<file path="src/rtl/chess_turn_scheduler_pkg.sv">
// Encodings shared by the turn scheduler and the layout matrix so both sides
// agree on player colour and game-state values.
package chess_turn_scheduler_pkg;

  localparam logic WHITE_PLAYER = 1'b1;
  localparam logic BLACK_PLAYER = 1'b0;

  localparam logic TRUE  = 1'b1;
  localparam logic FALSE = 1'b0;
  localparam logic ON    = 1'b1;
  localparam logic OFF   = 1'b0;

  typedef enum logic [2:0] {
    ST_IDLE   = 3'd0,
    ST_RUN    = 3'd1,
    ST_PAUSE  = 3'd2,
    ST_SWITCH = 3'd3,
    ST_OVER   = 3'd4
  } game_state_e;

endpackage

</file>
<file path="src/rtl/chess_player_clock.sv">
// One player's countdown clock: reload to GAME_TIME, tick down, add the
// per-move bonus with saturation at TIME_MAX. Load beats increment beats decrement.
module chess_player_clock #(
  parameter int TIME_W    = 14,
  parameter int GAME_TIME = 3000,
  parameter int INCREMENT = 50,
  parameter int TIME_MAX  = 16383
) (
  input  logic              OutClock,
  input  logic              resetApp,
  input  logic              load_i,
  input  logic              dec_i,
  input  logic              inc_i,
  output logic [TIME_W-1:0] time_o,
  output logic              zero_o
);

  logic [TIME_W-1:0] time_q, time_d;
  logic [TIME_W:0]   sum;

  // One extra bit so the bonus addition cannot wrap before the ceiling test.
  assign sum = {1'b0, time_q} + (TIME_W+1)'(INCREMENT);

  always_comb begin
    time_d = time_q;
    if (load_i) begin
      time_d = TIME_W'(GAME_TIME);
    end else if (inc_i) begin
      time_d = (sum > (TIME_W+1)'(TIME_MAX)) ? TIME_W'(TIME_MAX) : sum[TIME_W-1:0];
    end else if (dec_i && !zero_o) begin
      time_d = time_q - TIME_W'(1);
    end
  end

  always_ff @(posedge OutClock or posedge resetApp) begin
    if (resetApp) begin
      time_q <= TIME_W'(GAME_TIME);
    end else begin
      time_q <= time_d;
    end
  end

  assign time_o = time_q;
  assign zero_o = (time_q == '0);

endmodule

</file>
<file path="src/rtl/chess_turn_scheduler.sv">
// Timed-game sequencer: side to move, two player clocks, move counter and game
// state; grants MoveEnable to the layout datapath only while running.
module chess_turn_scheduler
  import chess_turn_scheduler_pkg::*;
#(
  parameter int TIME_W    = 14,
  parameter int GAME_TIME = 3000,
  parameter int INCREMENT = 50,
  parameter int TIME_MAX  = 16383,
  parameter int COUNT_W   = 8
) (
  input  logic               OutClock,
  input  logic               resetApp,
  input  logic               StartGame,
  input  logic               PauseSwitch,
  input  logic               MoveDone,
  input  logic               MovePlayer,
  output logic               Player,
  output logic               MoveEnable,
  output logic [2:0]         GameState,
  output logic [TIME_W-1:0]  WhiteTime,
  output logic [TIME_W-1:0]  BlackTime,
  output logic [COUNT_W-1:0] MoveCount,
  output logic               Timeout,
  output logic               Winner
);

  game_state_e          state_q;
  logic                 player_q;
  logic [COUNT_W-1:0]   count_q;
  logic                 timeout_q;
  logic                 winner_q;

  logic                 valid_move, run_tick, expire, reload;
  logic                 white_zero, black_zero, active_zero;
  logic [TIME_W-1:0]    active_time;
  logic                 white_dec, black_dec, white_inc, black_inc;

  assign active_time = (player_q == WHITE_PLAYER) ? WhiteTime  : BlackTime;
  assign active_zero = (player_q == WHITE_PLAYER) ? white_zero : black_zero;

  // A commit outranks a pause request, which outranks the clock tick.
  assign valid_move = (state_q == ST_RUN) && MoveDone && (MovePlayer == player_q);
  assign run_tick   = (state_q == ST_RUN) && !valid_move && !PauseSwitch && !active_zero;
  assign expire     = run_tick && (active_time == TIME_W'(1));
  assign reload     = (state_q == ST_OVER) && StartGame;

  assign white_dec = run_tick && (player_q == WHITE_PLAYER);
  assign black_dec = run_tick && (player_q == BLACK_PLAYER);
  // Player has not toggled yet while in SWITCH, so player_q is still the mover.
  assign white_inc = (state_q == ST_SWITCH) && (player_q == WHITE_PLAYER);
  assign black_inc = (state_q == ST_SWITCH) && (player_q == BLACK_PLAYER);

  chess_player_clock #(
    .TIME_W(TIME_W), .GAME_TIME(GAME_TIME), .INCREMENT(INCREMENT), .TIME_MAX(TIME_MAX)
  ) u_white_clock (
    .OutClock(OutClock), .resetApp(resetApp),
    .load_i(reload), .dec_i(white_dec), .inc_i(white_inc),
    .time_o(WhiteTime), .zero_o(white_zero)
  );

  chess_player_clock #(
    .TIME_W(TIME_W), .GAME_TIME(GAME_TIME), .INCREMENT(INCREMENT), .TIME_MAX(TIME_MAX)
  ) u_black_clock (
    .OutClock(OutClock), .resetApp(resetApp),
    .load_i(reload), .dec_i(black_dec), .inc_i(black_inc),
    .time_o(BlackTime), .zero_o(black_zero)
  );

  always_ff @(posedge OutClock or posedge resetApp) begin
    if (resetApp) begin
      state_q   <= ST_IDLE;
      player_q  <= WHITE_PLAYER;
      count_q   <= '0;
      timeout_q <= FALSE;
      winner_q  <= BLACK_PLAYER;
    end else begin
      case (state_q)
        ST_IDLE: begin
          if (StartGame) state_q <= ST_RUN;
        end
        ST_RUN: begin
          if (valid_move) begin
            state_q <= ST_SWITCH;
          end else if (PauseSwitch) begin
            state_q <= ST_PAUSE;
          end else if (expire) begin
            state_q   <= ST_OVER;
            timeout_q <= TRUE;
            winner_q  <= ~player_q;
          end
        end
        ST_SWITCH: begin
          player_q <= ~player_q;
          count_q  <= count_q + COUNT_W'(1);
          state_q  <= PauseSwitch ? ST_PAUSE : ST_RUN;
        end
        ST_PAUSE: begin
          if (!PauseSwitch) state_q <= ST_RUN;
        end
        ST_OVER: begin
          if (StartGame) begin
            state_q   <= ST_IDLE;
            player_q  <= WHITE_PLAYER;
            count_q   <= '0;
            timeout_q <= FALSE;
            winner_q  <= BLACK_PLAYER;
          end
        end
        default: state_q <= ST_IDLE;
      endcase
    end
  end

  assign Player     = player_q;
  assign GameState  = state_q;
  assign MoveCount  = count_q;
  assign Timeout    = timeout_q;
  assign Winner     = winner_q;
  assign MoveEnable = (state_q == ST_RUN);

endmodule

</file>
<file path="config.mk">
export PLATFORM = ihp-sg13g2
export DESIGN_NAME = chess_turn_scheduler
export DESIGN_NICKNAME = d
export VERILOG_FILES = /design/src/rtl/chess_turn_scheduler_pkg.sv /design/src/rtl/chess_player_clock.sv /design/src/rtl/chess_turn_scheduler.sv
export SDC_FILE = /design/constraint.sdc
export NUM_CORES = 1
export LEC_CHECK = 0
export BUFFER_PORTS_ARGS = -buffer_cell sg13g2_buf_2
export CAP_MARGIN = 30
export CORE_ASPECT_RATIO = 0.75
export CORE_MARGIN = 20
export CORE_UTILIZATION = 51
export CTS_CLUSTER_DIAMETER = 50
export CTS_CLUSTER_SIZE = 4
export DETAILED_ROUTE_END_ITERATION = 16
export PLACE_DENSITY = 0.7
export SYNTH_ARGS = -nofsm -noshare
export SYNTH_HDL_FRONTEND = slang
export SYNTH_SLANG_ARGS = --single-unit
</file>
<file path="constraint.sdc">
create_clock -name OutClock -period 1.36 [get_ports OutClock]
set_input_delay 0.204 -clock OutClock [delete_from_list [all_inputs] [get_ports OutClock]]
set_output_delay 0.204 -clock OutClock [all_outputs]
set_load 0.005 [all_outputs]
</file>
# [Word level (Yosys, flattened, before mapping)]
# Index checks and enable logic that the tools add are counted.
[word_totals] input_bits=6 out_inout_bits=43 register_bits=42 elab_cells=87
[op_classes] magnitude_cmp=2 n_reduce_logical=28 n_eq_ne=13 n_addsub=5 n_mux=31 bitwise_logic=1
[ops] operator="$mux W14" n=9
[ops] operator="$add A14 B6 Y15 const B" n=2
[ops] operator="$gt A15 B14 Y1 const B" n=2
[ops] operator="$logic_not A14 Y1" n=2
[ops] operator="$sub A14 B1 Y14 const B" n=2
[ops] operator="$mux W3" n=6
[ops] operator="$pmux W8 S2" n=1
[ops] operator="$pmux W3 S5" n=1
[ops] operator="$eq A14 B1 Y1 const B" n=1
[ops] operator="$logic_and A1 B1 Y1" n=13
[ops] operator="$ne A2 B2 Y1 const B" n=5
[ops] operator="$mux W1" n=9
[ops] operator="$add A8 B1 Y8 const B" n=1
[ops] operator="$mux W8" n=1
[ops] operator="$eq A3 B2 Y1 const B" n=2
[ops] operator="$pmux W1 S2" n=3
[ops] operator="$reduce_bool A3 Y1" n=2
[ops] operator="$logic_not A1 Y1" n=5
[ops] operator="$reduce_and A5 Y1" n=1
[ops] operator="$ne A4 B2 Y1 const B" n=1
[ops] operator="$reduce_and A4 Y1" n=1
[ops] operator="$reduce_bool A2 Y1" n=2
[ops] operator="$eq A3 B1 Y1 const B" n=1
[ops] operator="$eq A3 B3 Y1 const B" n=1
[ops] operator="other kinds (6)" n=6

# [Logic depth before layout (Yosys ltp)]
# Gate-level depths: netlist (run 1).
[depth] ltp_word=12 depth_mapped=9 ltp_nobuf=6

# [Modules after synthesis]
# From an unflattened synthesis (run 1), not the netlist that was laid out.
[unflattened] cells_unflattened=436 area_unflattened_um2=5852.8
[by_module_without_submodules] mod="chess_player_clock" instances=2 area_each_um2=2171.7 seq_area_each_um2=685.8 cells_each=167
[by_module_without_submodules] mod="chess_turn_scheduler" instances=1 area_each_um2=1509.5 seq_area_each_um2=685.8 cells_each=102

# [Worst setup path after synthesis (run 1)]
# Ideal clock, no wire load.
[synth_path] kind="reg-to-reg" start="register u_white_clock.time_q[1] (netlist: u_white_clock.time_o[1])" end="register u_white_clock.time_q[12] (netlist: u_white_clock.time_o[12])" path_stages_with_launch=8 setup_time_ps=120 path_slack_ps=157 arrival_ps=1083 n_path_buf=1 period_less_slack_ps=1203 path_cell_list="dfrbpq_1 > nand3b_1 > buf_1 > a21oi_1 > and3_1 > mux2_1 > a22oi_1 > nand2_1"
[synth_via] elab_chain_cells=7
[synth_rtl] element="start, declared" line_no="chess_player_clock.sv:18" source="logic [TIME_W-1:0] time_q, time_d;"
[synth_rtl] element="start signal, assigned" line_no="chess_player_clock.sv:37" source="time_q <= TIME_W'(GAME_TIME);"
[synth_rtl] element="start signal, assigned" line_no="chess_player_clock.sv:39" source="time_q <= time_d;"
[synth_rtl] element="parallel branches: the longest is 7 deep, another holds $add A14 B6 Y15"
# Several ways; the timed one is not identified. The select of a mux whose other input is x is not followed.
# A chain may end at the register's enable or synchronous reset.

# [Worst setup path in the final report (run 1)]
[layout_path] start="register state_q[1] (netlist: GameState[1])" end="register u_black_clock.time_q[10] (netlist: u_black_clock.time_o[10])"
[layout_via] elab_chain_cells=10
[layout_rtl] element="start, declared" line_no="chess_turn_scheduler.sv:28" source="game_state_e state_q;"
[layout_rtl] element="start signal, assigned" line_no="chess_turn_scheduler.sv:96" source="state_q <= PauseSwitch ? ST_PAUSE : ST_RUN;"
[layout_rtl] element="$eq A3 B1 Y1" line_no="chess_turn_scheduler.sv:43, chess_turn_scheduler.sv:44"
[layout_rtl] element="$logic_and A1 B1 Y1 (2 in a row)" line_no="chess_turn_scheduler.sv:43" source="assign valid_move = (state_q == ST_RUN) && MoveDone && (MovePlayer == player_q);"
[layout_rtl] element="$logic_not A1 Y1" line_no="chess_turn_scheduler.sv:44" source="assign run_tick = (state_q == ST_RUN) && !valid_move && !PauseSwitch && !active_zero;"
[layout_rtl] element="$logic_and A1 B1 Y1 (3 in a row)" line_no="chess_turn_scheduler.sv:44"
[layout_rtl] element="$logic_and A1 B1 Y1" line_no="chess_turn_scheduler.sv:49" source="assign black_dec = run_tick && (player_q == BLACK_PLAYER);"
[layout_rtl] element="$logic_and A1 B1 Y1" line_no="chess_player_clock.sv:30" source="end else if (dec_i && !zero_o) begin"
[layout_rtl] element="$reduce_bool A3 Y1 (no source line)"
[layout_rtl] element="end signal, assigned" line_no="chess_player_clock.sv:37"
[layout_rtl] element="end signal, assigned" line_no="chess_player_clock.sv:39"
[layout_rtl] element="end, declared" line_no="chess_player_clock.sv:18"
# Parallel ways exist; a longest one is shown, timed or not.

==> out/metrics.cfg, run 1 <==
[run_status]
status=finished, final reports clean

[grt]
overflow=0
grt_max_degree=9
grt_usage_pct=8.37
grt_antenna_before_repair=0
grt_pass1_wl_microns=19200
grt_pass1_vias=3195

[route]
routed_wl_microns=12600
post_drt_wl_per_cell_microns=23.8
drt-pass1-iter-count=4
vias=3173
antenna_left=0
drtIter0Drc=120
drc=0
viasPerCell=6.01

[power]
power_switching_mw=1.98
combinationalPowerShare_pct=44.8
p_clk_share_pct=10.0
ir_drop_mv=8.88
power.internal_mw=3.68
power.density_mw_per_mm2=855
seqPwrFrac_pct=45.2
totalPowerFinal_mw=5.65
power_leakage_nw=226
switching_share_pct=34.9

[sta]
maxSlewHeadroom_pct=89.1
fmax_ghz=0.758
tns_ns=0
report.final.slew_viol_count=0
tightest_slew_ns=0.273
setup_viol=0
fin_crit_sh_pct=97.0
drv_fanout=0
hold_viol=0
fin_ws_ns=0.0407
timing.hold.ws_ns=0.176
fin_skew_ns=0.00841
final.min_clock_period_ns=1.32

[placed_design]
place.detailed.hpwl_microns=9910
gp_congestion=0.507
place_ws_ns=0.0210
port-buffer-count=48
dpl_cell_area_sq_mm=0.00618

[clock_network]
cts_buffer_depth=2
cts_root_buffer=buf_4
hold_buffers=0
cts.htree.levels=3
worstSkewPairLatency_ns=0.24
cts.sinks=42
cts_tree=done
cts_made_buffers=9
clkSlewWorstSetupHoldPaths_ns=0.04

[setup_path]
worstPathArrival_ns=1.42
criticalPathCategory=reg2reg
path_cells=or2_1 > or4_1 > a21oi_2 > buf_2 > and4_1 > xnor2_1 > o21ai_1
crit_path_top_delay_cell=dfrbpq_2
required_ns=1.46
worstSetupStartpoint=GameState[1]
cp_slowest_stage_delay_ns=0.22
crit_family=simple AND/OR/NAND/NOR gates
path_buf_inv=1
endpoint_kind=flip-flop
start_kind=flip-flop
critPathMaxFanout=7
rr_startpoint=GameState[1]

[floorplan]
dieArea_sq_mm=0.0202
die_w_microns=157
rows=22
die_h_microns=128
core_region_area_sq_mm=0.00974
pin_count=49
tap_cells=0
initial_core_util_pct=54.1

[yosys]
yosysMostFrequentCell=dfrbpq_1
synth_common_cells=dfrbpq_1, a21oi_1, nor2_1, o21ai_1, inv_1
syn_area_per_cell_sq_um=14.3
syn-num-nets=374
yosys-top-cells-area=dfrbpq_1, a21oi_1, o21ai_1
synth-seq-cells=42
yosysTopAreaCell=dfrbpq_1
yosysWarningCount=1
synth_cell_types=37
syn-instance-count=368
ys_seq_area_share_pct=39.0
synth.top_cell.area_share_pct=39.0
synth_ff_type=dfrbpq_1
syn-cell-area_sq_mm=0.00527

[worst_hold_path]
min_from=PauseSwitch
hold_path_class=in2reg

[finish]
syn2layout_area_growth_pct=25.5
layout-drive-gt1-share_pct=20.6
num_antenna_cells=0
final_cell_area_sq_mm=0.00662
nFillCells=524
final_nets=530

[run]
cap_violations=0

tightest hold or removal path, stage by stage:
cell and delay, ns:
buf_2 0.07, a21oi_1 0.06, nor3_1 0.04
cells by family after synthesis:
group	synth area share (%)
and+or+nand+nor	31.3
AOI/OAI and AO/OA	19.2
DFF	39.0
buffers and inverters	5.89
xor gates and xnor gates	3.58
muxes	1.03
state kept, by name, indices dropped and copies added (netlist names):
signal                count
u_white_clock.time_o     14
u_black_clock.time_o     14
MoveCount                 8
Player                    1
Winner                    1
GameState                 3
Timeout                   1
path summary, 6_finish.rpt:
path	end	slack, ns	cells past startpoint
min in group asynchronous	u_black_clock.time_o[13]	0.28	2
worst max-delay path	u_black_clock.time_o[10]	0.04	7
worst min register to register	Timeout	0.32	1
max in group asynchronous	u_white_clock.time_o[5]	0.67	4
worst min-delay path	GameState[1]	0.18	3
worst max register to register	u_black_clock.time_o[10]	0.04	7
what timing repair did:
item / 4_1_cts / 5_1_grt
gates resized for setup: 0 / 23
setup endpoints to repair: 0 / 23
setup buffers: 0 / 28
power groups by stage:
stage / Combinational (mW) / Clock (mW) / Sequential, mW
2_1_floorplan: 1.37 / 0 / 2.61
3_3_place_gp: 2.35 / 0 / 2.55
3_5_place_dp: 2.40 / 0 / 2.56
4_1_cts: 2.42 / 0.581 / 2.54
5_1_grt: 2.80 / 0.625 / 2.60
6_report: 2.53 / 0.565 / 2.56
cell type report:
class | count | area, sq um | share of cell area [%]
Sequential cell | 42 | 2070 | 31.2
Timing Repair Buffer | 159 | 1300 | 19.7
Inverter | 28 | 156 | 2.36
Multi-Input combinational cell | 284 | 2920 | 44.2
Clock buffer | 9 | 131 | 1.97
Clock inverter | 6 | 32.7 | 0.494
routing by layer:
| metal | track usage, % | wire [microns] |
|---|---|---|
| Metal2 | 18.1 | 5810 |
| Metal3 | 15.6 | 6330 |
| Metal4 | 0 | 429 |
| Metal5 | 0 | 8 |
cells in the final DEF, fill, tap and decap left out, types with 13 or more instances in the layout:
cell type,synthesis,layout
nand2_1,21,19
buf_1,5,90
o21ai_1,28,28
nor2_1,32,32
a21oi_1,34,33
nand3_1,23,23
dfrbpq_1,42,37
buf_2,4,66
inv_1,26,32
nand2b_1,14,13
through the flow:
step	utilization, %	cells
after global placement	63.4	485
after CTS	65.1	500
final	67.9	528
after floorplan	-	368
after global routing	67.9	528
after detailed placement	63.4	485
Note: power is estimated with default switching activity, not from simulation.
==> run 2: changes to the inputs <==
- CORE_UTILIZATION: 51 -> 25
- PLACE_DENSITY: 0.7 -> 0.38
==> run 2 against run 1 <==
Effect of this change:
- sequential power about the same
- register-to-register slack improved by 0.05 ns
- wire length increased by 13%
- clock power up 54%
- critical path depth did not move
- combinational power grew 2%
- utilization decreased by 35 points
- flip-flop and latch count unchanged
- sequential share of layout area is 0.19 points lower
- clock skew fell by 0.0030 ns
- power up 6.3%
- largest power group is now combinational cells
==> out/metrics.cfg, run 2 (synthesis gave the netlist of run 1 again) <==
[finish]
layout_common_cells=buf_1, buf_2, dfrbpq_1  ; unchanged
layout-drive-gt1-share_pct=22.2  ; was 20.6%
final_cell_area_sq_mm=0.00665  ; was 0.00662 sq mm
num_antenna_cells=0  ; unchanged
final_nets=516  ; was 530
syn2layout_area_growth_pct=26.2  ; was 25.5%
final_common_cell=buf_1  ; unchanged

[floorplan]
dieArea_sq_mm=0.0344  ; was 0.0202 sq mm
rows=32  ; was 22
pin_count=49  ; unchanged
core_region_area_sq_mm=0.0202  ; was 0.00974 sq mm
tap_cells=0  ; unchanged
die_h_microns=166  ; was 128 microns
initial_core_util_pct=26.1  ; was 54.1%
die_w_microns=208  ; was 157 microns

[setup_path]
start_kind=flip-flop  ; unchanged
critPathMaxFanout=4  ; was 7
criticalPathCategory=reg2reg  ; unchanged
worstPathArrival_ns=1.33  ; was 1.42 ns
endpoint_kind=flip-flop  ; unchanged
required_ns=1.42  ; was 1.46 ns

[run]
cap_violations=0  ; unchanged

[grt]
grt_usage_pct=5.65  ; was 8.37%
grt_pass1_wl_microns=22100  ; was 19200 microns
grt_pass1_vias=3351  ; was 3195
grt_max_degree=9  ; unchanged
overflow=0  ; unchanged
grt_antenna_before_repair=0  ; unchanged

[placed_design]
port-buffer-count=48  ; unchanged
dpl_cell_area_sq_mm=0.00624  ; was 0.00618 sq mm
place.detailed.hpwl_microns=11500  ; was 9910 microns
gp_congestion=0.481  ; was 0.507

[clock_network]
cts_made_buffers=9  ; unchanged
cts_root_buffer=buf_8  ; was buf_4
cts_buffer_depth=2  ; unchanged
worstSkewPairLatency_ns=0.18  ; was 0.24 ns
cts.htree.levels=3  ; unchanged
cts_tree=done  ; unchanged
cts.sinks=42  ; unchanged
clkSlewWorstSetupHoldPaths_ns=0.03  ; was 0.04 ns

[power]
power_leakage_nw=868  ; was 226 nW
totalPowerFinal_mw=6.01  ; was 5.65 mW
ir_drop_mv=7.32  ; was 8.88 mV
power.density_mw_per_mm2=904  ; was 855 mW/mm^2

[route]
drtIter0Drc=125  ; was 120
drt-pass1-iter-count=4  ; unchanged
vias=3124  ; was 3173
routed_wl_microns=14200  ; was 12600 microns
viasPerCell=6.08  ; was 6.01
antenna_left=0  ; unchanged
drc=0  ; unchanged
post_drt_wl_per_cell_microns=27.7  ; was 23.8 microns

[sta]
hold_viol=0  ; unchanged
setup_viol=0  ; unchanged
timing.hold.ws_ns=0.212  ; was 0.176 ns
report.final.slew_viol_count=0  ; unchanged
fmax_ghz=0.791  ; was 0.758 GHz
fin_crit_sh_pct=93.0  ; was 97.0%
drv_fanout=0  ; unchanged
maxSlewHeadroom_pct=88.4  ; was 89.1%
rsz0062_at_grt=true
fin_skew_ns=0.00541  ; was 0.00841 ns
tightest_slew_ns=0.290  ; was 0.273 ns
final.min_clock_period_ns=1.26  ; was 1.32 ns

[run_status]
status=finished, final reports clean  ; unchanged

[worst_hold_path]
hold_path_class=in2reg  ; unchanged

-- run 2: cell count changes in the layout (fill, tap and decap cells not counted), sizes merged --
cell / previous run / this run
buf: 168 / 154
-- run 2: critical path, cell delays in order (launching register included) --
cell	delay [ns]
dfrbpq_1	0.19
buf_2	0.09
and2_2	0.12
and2_1	0.11
nand3_1	0.14
o21ai_1	0.16
nor2b_2	0.17
mux2_1	0.17
-- run 2: final cells by class --
type	instances	area, sq um
Timing Repair Buffer	145	1240
Sequential cell	42	2060
Inverter	28	156
Clock buffer	9	212
Fill cell	1406	13600
Clock inverter	6	32.7
Multi-Input combinational cell	284	2940
-- run 2: final timing paths --
check	startpoint	endpoint	slack [ns]	depth (start not counted)
worst min register to register	u_white_clock.time_o[11]	u_white_clock.time_o[11]	0.32	2
worst min-delay path	PauseSwitch	GameState[1]	0.21	3
worst max-delay path	u_white_clock.time_o[5]	Winner	0.1	7
min in group asynchronous	resetApp	u_white_clock.time_o[1]	0.29	2
max in group asynchronous	resetApp	MoveCount[2]	0.65	4
worst max register to register	u_white_clock.time_o[5]	Winner	0.1	7
-- run 2: through the flow --
step	std cells	worst slack, ns	setup TNS (ns)	utilization, %
5_1_grt	514	-0.00700	-0.0243	32.9
3_3_place_gp	486	0.0278	0	30.9
3_5_place_dp	486	0.0476	0	30.9
4_1_cts	501	0.0310	0	32.1
2_1_floorplan	368	0.157	0	-
6_report	514	0.0955	0	32.9
-- run 2: per-layer routing --
metal / track usage [%] / up-vias / wire length [microns]
Metal1: - / 1629 / -
Metal5: 0 / - / 0
Metal3: 11.0 / 37 / 7580
Metal2: 11.6 / 1458 / 6500
Metal4: 0 / 0 / 148
-- run 2: what timing repair did --
| item | in CTS | in global routing |
|---|---|---|
| hold buffers | 0 | 0 |
| resized for setup | 0 | 19 |
| setup endpoints to repair | 0 | 25 |
| hold endpoints to repair | 0 | 0 |
| setup buffers | 0 | 14 |
-- run 2: report_power, final --
part           switching, mW  total (mW)  internal (mW)
Combinational           1.43        2.58           1.15
Clock                  0.372       0.872          0.500
Sequential             0.258        2.56           2.30
==> run 3: changes to the inputs <==
- CORE_MARGIN: 20 -> unset
- HOLD_SLACK_MARGIN: unset -> 0.15
==> run 3 against run 2 <==
Effect of this change:
- die area down 5.4%
- via count rose by 0.64%
- fmax shrank 3.2%
- hold slack improved by 0.065 ns
- cell area up 2.4%
- worst setup slack lost 0.042 ns
- sequential share of layout area fell by 0.68 points
- critical path depth did not move
- critical endpoint is now u_black_clock.time_o[10]
==> out/metrics.cfg, run 3 (synthesis gave the netlist of run 1 again) <==
[run_status]
status=finished, final reports clean  ; unchanged

[clock_network]
hold_buffers=0  ; unchanged
cts_root_buffer=buf_8  ; unchanged
worstSkewPairLatency_ns=0.18  ; about the same
cts_buffer_depth=2  ; unchanged
cts_made_buffers=9  ; unchanged
cts.sinks=42  ; unchanged
clkSlewWorstSetupHoldPaths_ns=0.03  ; about the same
cts.htree.levels=3  ; unchanged
cts_tree=done  ; unchanged

[power]
power_leakage_nw=855  ; was 868 nW
ir_drop_mv=10.9  ; was 7.32 mV
power.density_mw_per_mm2=886  ; was 904 mW/mm^2

[setup_path]
path_cells=nand2b_2 > or4_1 > a21oi_2 > buf_2 > and4_1 > xnor2_1 > o21ai_1  ; was buf_2 > and2_2 > and2_1 > nand3_1 > o21ai_1 > nor2b_2 > mux2_1
criticalPathCategory=reg2reg  ; unchanged
critPathMaxFanout=6  ; was 4
start_kind=flip-flop  ; unchanged
crit_path_top_delay_cell=or4_1  ; was dfrbpq_1
required_ns=1.41  ; was 1.42 ns
worstSetupStartpoint=GameState[2]  ; was u_white_clock.time_o[5]
cp_slowest_stage_delay_ns=0.25  ; was 0.19 ns
worstPathArrival_ns=1.36  ; was 1.33 ns
reg2reg_depth=7  ; unchanged
rr_startpoint=GameState[2]  ; was u_white_clock.time_o[5]
endpoint_kind=flip-flop  ; unchanged

[route]
antenna_left=0  ; unchanged
drtIter0Drc=141  ; was 125
vias=3144  ; was 3124
post_drt_wl_per_cell_microns=26.3  ; was 27.7 microns
drc=0  ; unchanged
viasPerCell=5.88  ; was 6.08
drt-pass1-iter-count=4  ; unchanged
routed_wl_microns=14100  ; was 14200 microns

[finish]
final_common_cell=buf_1  ; unchanged
nFillCells=1403  ; was 1406
final_nets=537  ; was 516
layout_common_cells=buf_1, buf_2, dfrbpq_1  ; unchanged
syn2layout_area_growth_pct=29.2  ; was 26.2%
num_antenna_cells=0  ; unchanged
layout-drive-gt1-share_pct=21.3  ; was 22.2%

[floorplan]
core_region_area_sq_mm=0.0202  ; unchanged
die_w_microns=203  ; was 208 microns
pin_count=49  ; unchanged
tap_cells=0  ; unchanged
initial_core_util_pct=26.1  ; unchanged
rows=32  ; unchanged
dieArea_sq_mm=0.0326  ; was 0.0344 sq mm
die_h_microns=161  ; was 166 microns

[worst_hold_path]
min_from=StartGame  ; was PauseSwitch
hold_path_class=in2reg  ; unchanged
whs_path_depth=3  ; unchanged

[sta]
fin_crit_sh_pct=96.0  ; was 93.0%
fin_ws_ns=0.0538  ; was 0.0955 ns
maxSlewHeadroom_pct=89.0  ; was 88.4%
fin_skew_ns=0.00395  ; was 0.00541 ns
setup_viol=0  ; unchanged
drv_fanout=0  ; unchanged
final.min_clock_period_ns=1.31  ; was 1.26 ns
rsz0062_at_grt=true  ; unchanged
hold_viol=0  ; unchanged
tightest_slew_ns=0.275  ; was 0.290 ns
report.final.slew_viol_count=0  ; unchanged
tns_ns=0  ; unchanged
fmax_ghz=0.766  ; was 0.791 GHz

[grt]
grt_max_degree=9  ; unchanged
grt_usage_pct=5.90  ; was 5.65%
grt_pass1_wl_microns=21800  ; was 22100 microns
grt_pass1_vias=3281  ; was 3351
grt_antenna_before_repair=0  ; unchanged
overflow=0  ; unchanged

[placed_design]
gp_congestion=0.479  ; was 0.481
place_ws_ns=-0.0108  ; was 0.0476 ns
place.detailed.hpwl_microns=11400  ; was 11500 microns
port-buffer-count=48  ; unchanged

[run]
cap_violations=0  ; unchanged

==> run 3: path summary, 6_finish.rpt <==
kind	to	slack, ns
setup reg to reg	u_black_clock.time_o[10]	0.05
min in group asynchronous	u_white_clock.time_o[2]	0.36
hold reg to reg	Timeout	0.33
setup / recovery	u_black_clock.time_o[10]	0.05
max in group asynchronous	MoveCount[7]	0.70
hold / removal	GameState[2]	0.28
==> run 3: repair_timing <==
item / in CTS / in global routing
resized for setup: 0 / 20
setup buffers: 2 / 20
hold endpoints to repair: 0 / 0
pin swaps: 0 / 16
endpoints found under the setup margin: 4 / 30
==> run 3: area by class of cell <==
class / count / area [sq um] / share of cell area [%]
Timing Repair Buffer: 166 / 1390 / 20.4
Clock inverter: 6 / 32.7 / 0.479
Inverter: 28 / 158 / 2.32
Sequential cell: 42 / 2070 / 30.4
Multi-Input combinational cell: 284 / 2950 / 43.3
Clock buffer: 9 / 212 / 3.12
==> run 3: per-stage QoR <==
| stage | total power, mW | std cells | util, % | instance area [sq um] | hold WS [ns] |
|---|---|---|---|---|---|
| 3_5_place_dp | 5.09 | 498 | 31.3 | 6320 | 0.315 |
| 2_1_floorplan | 3.98 | 368 | - | 5270 | 0.299 |
| 6_report | 6.04 | 535 | 33.7 | 6810 | 0.277 |
| 5_1_grt | 6.50 | 535 | 33.7 | 6810 | 0.276 |
| 4_1_cts | 5.99 | 515 | 32.6 | 6580 | 0.263 |
| 3_3_place_gp | 5.10 | 498 | 31.3 | 6320 | 0.304 |
==> run 3: critical path: cells and delay by family (launching register included) <==
family | cells | cell delay (ns)
AND/OR/NAND/NOR | 3 | 0.55
buffers and inverters | 1 | 0.13
XOR/XNOR | 1 | 0.07
flip-flops | 1 | 0.20
AO/OA/AOI/OAI | 2 | 0.24
==> run 3: routing by layer <==
metal	GRT usage (%)	routed length (microns)
Metal2	12.1	6430
Metal3	11.4	7590
Metal4	0	48
Metal5	0	0
==> run 3: power by group <==
group          internal [mW]  total [mW]  switching [mW]
logic                   1.18        2.62            1.44
clock network          0.500       0.859           0.359
registers               2.31        2.56           0.250
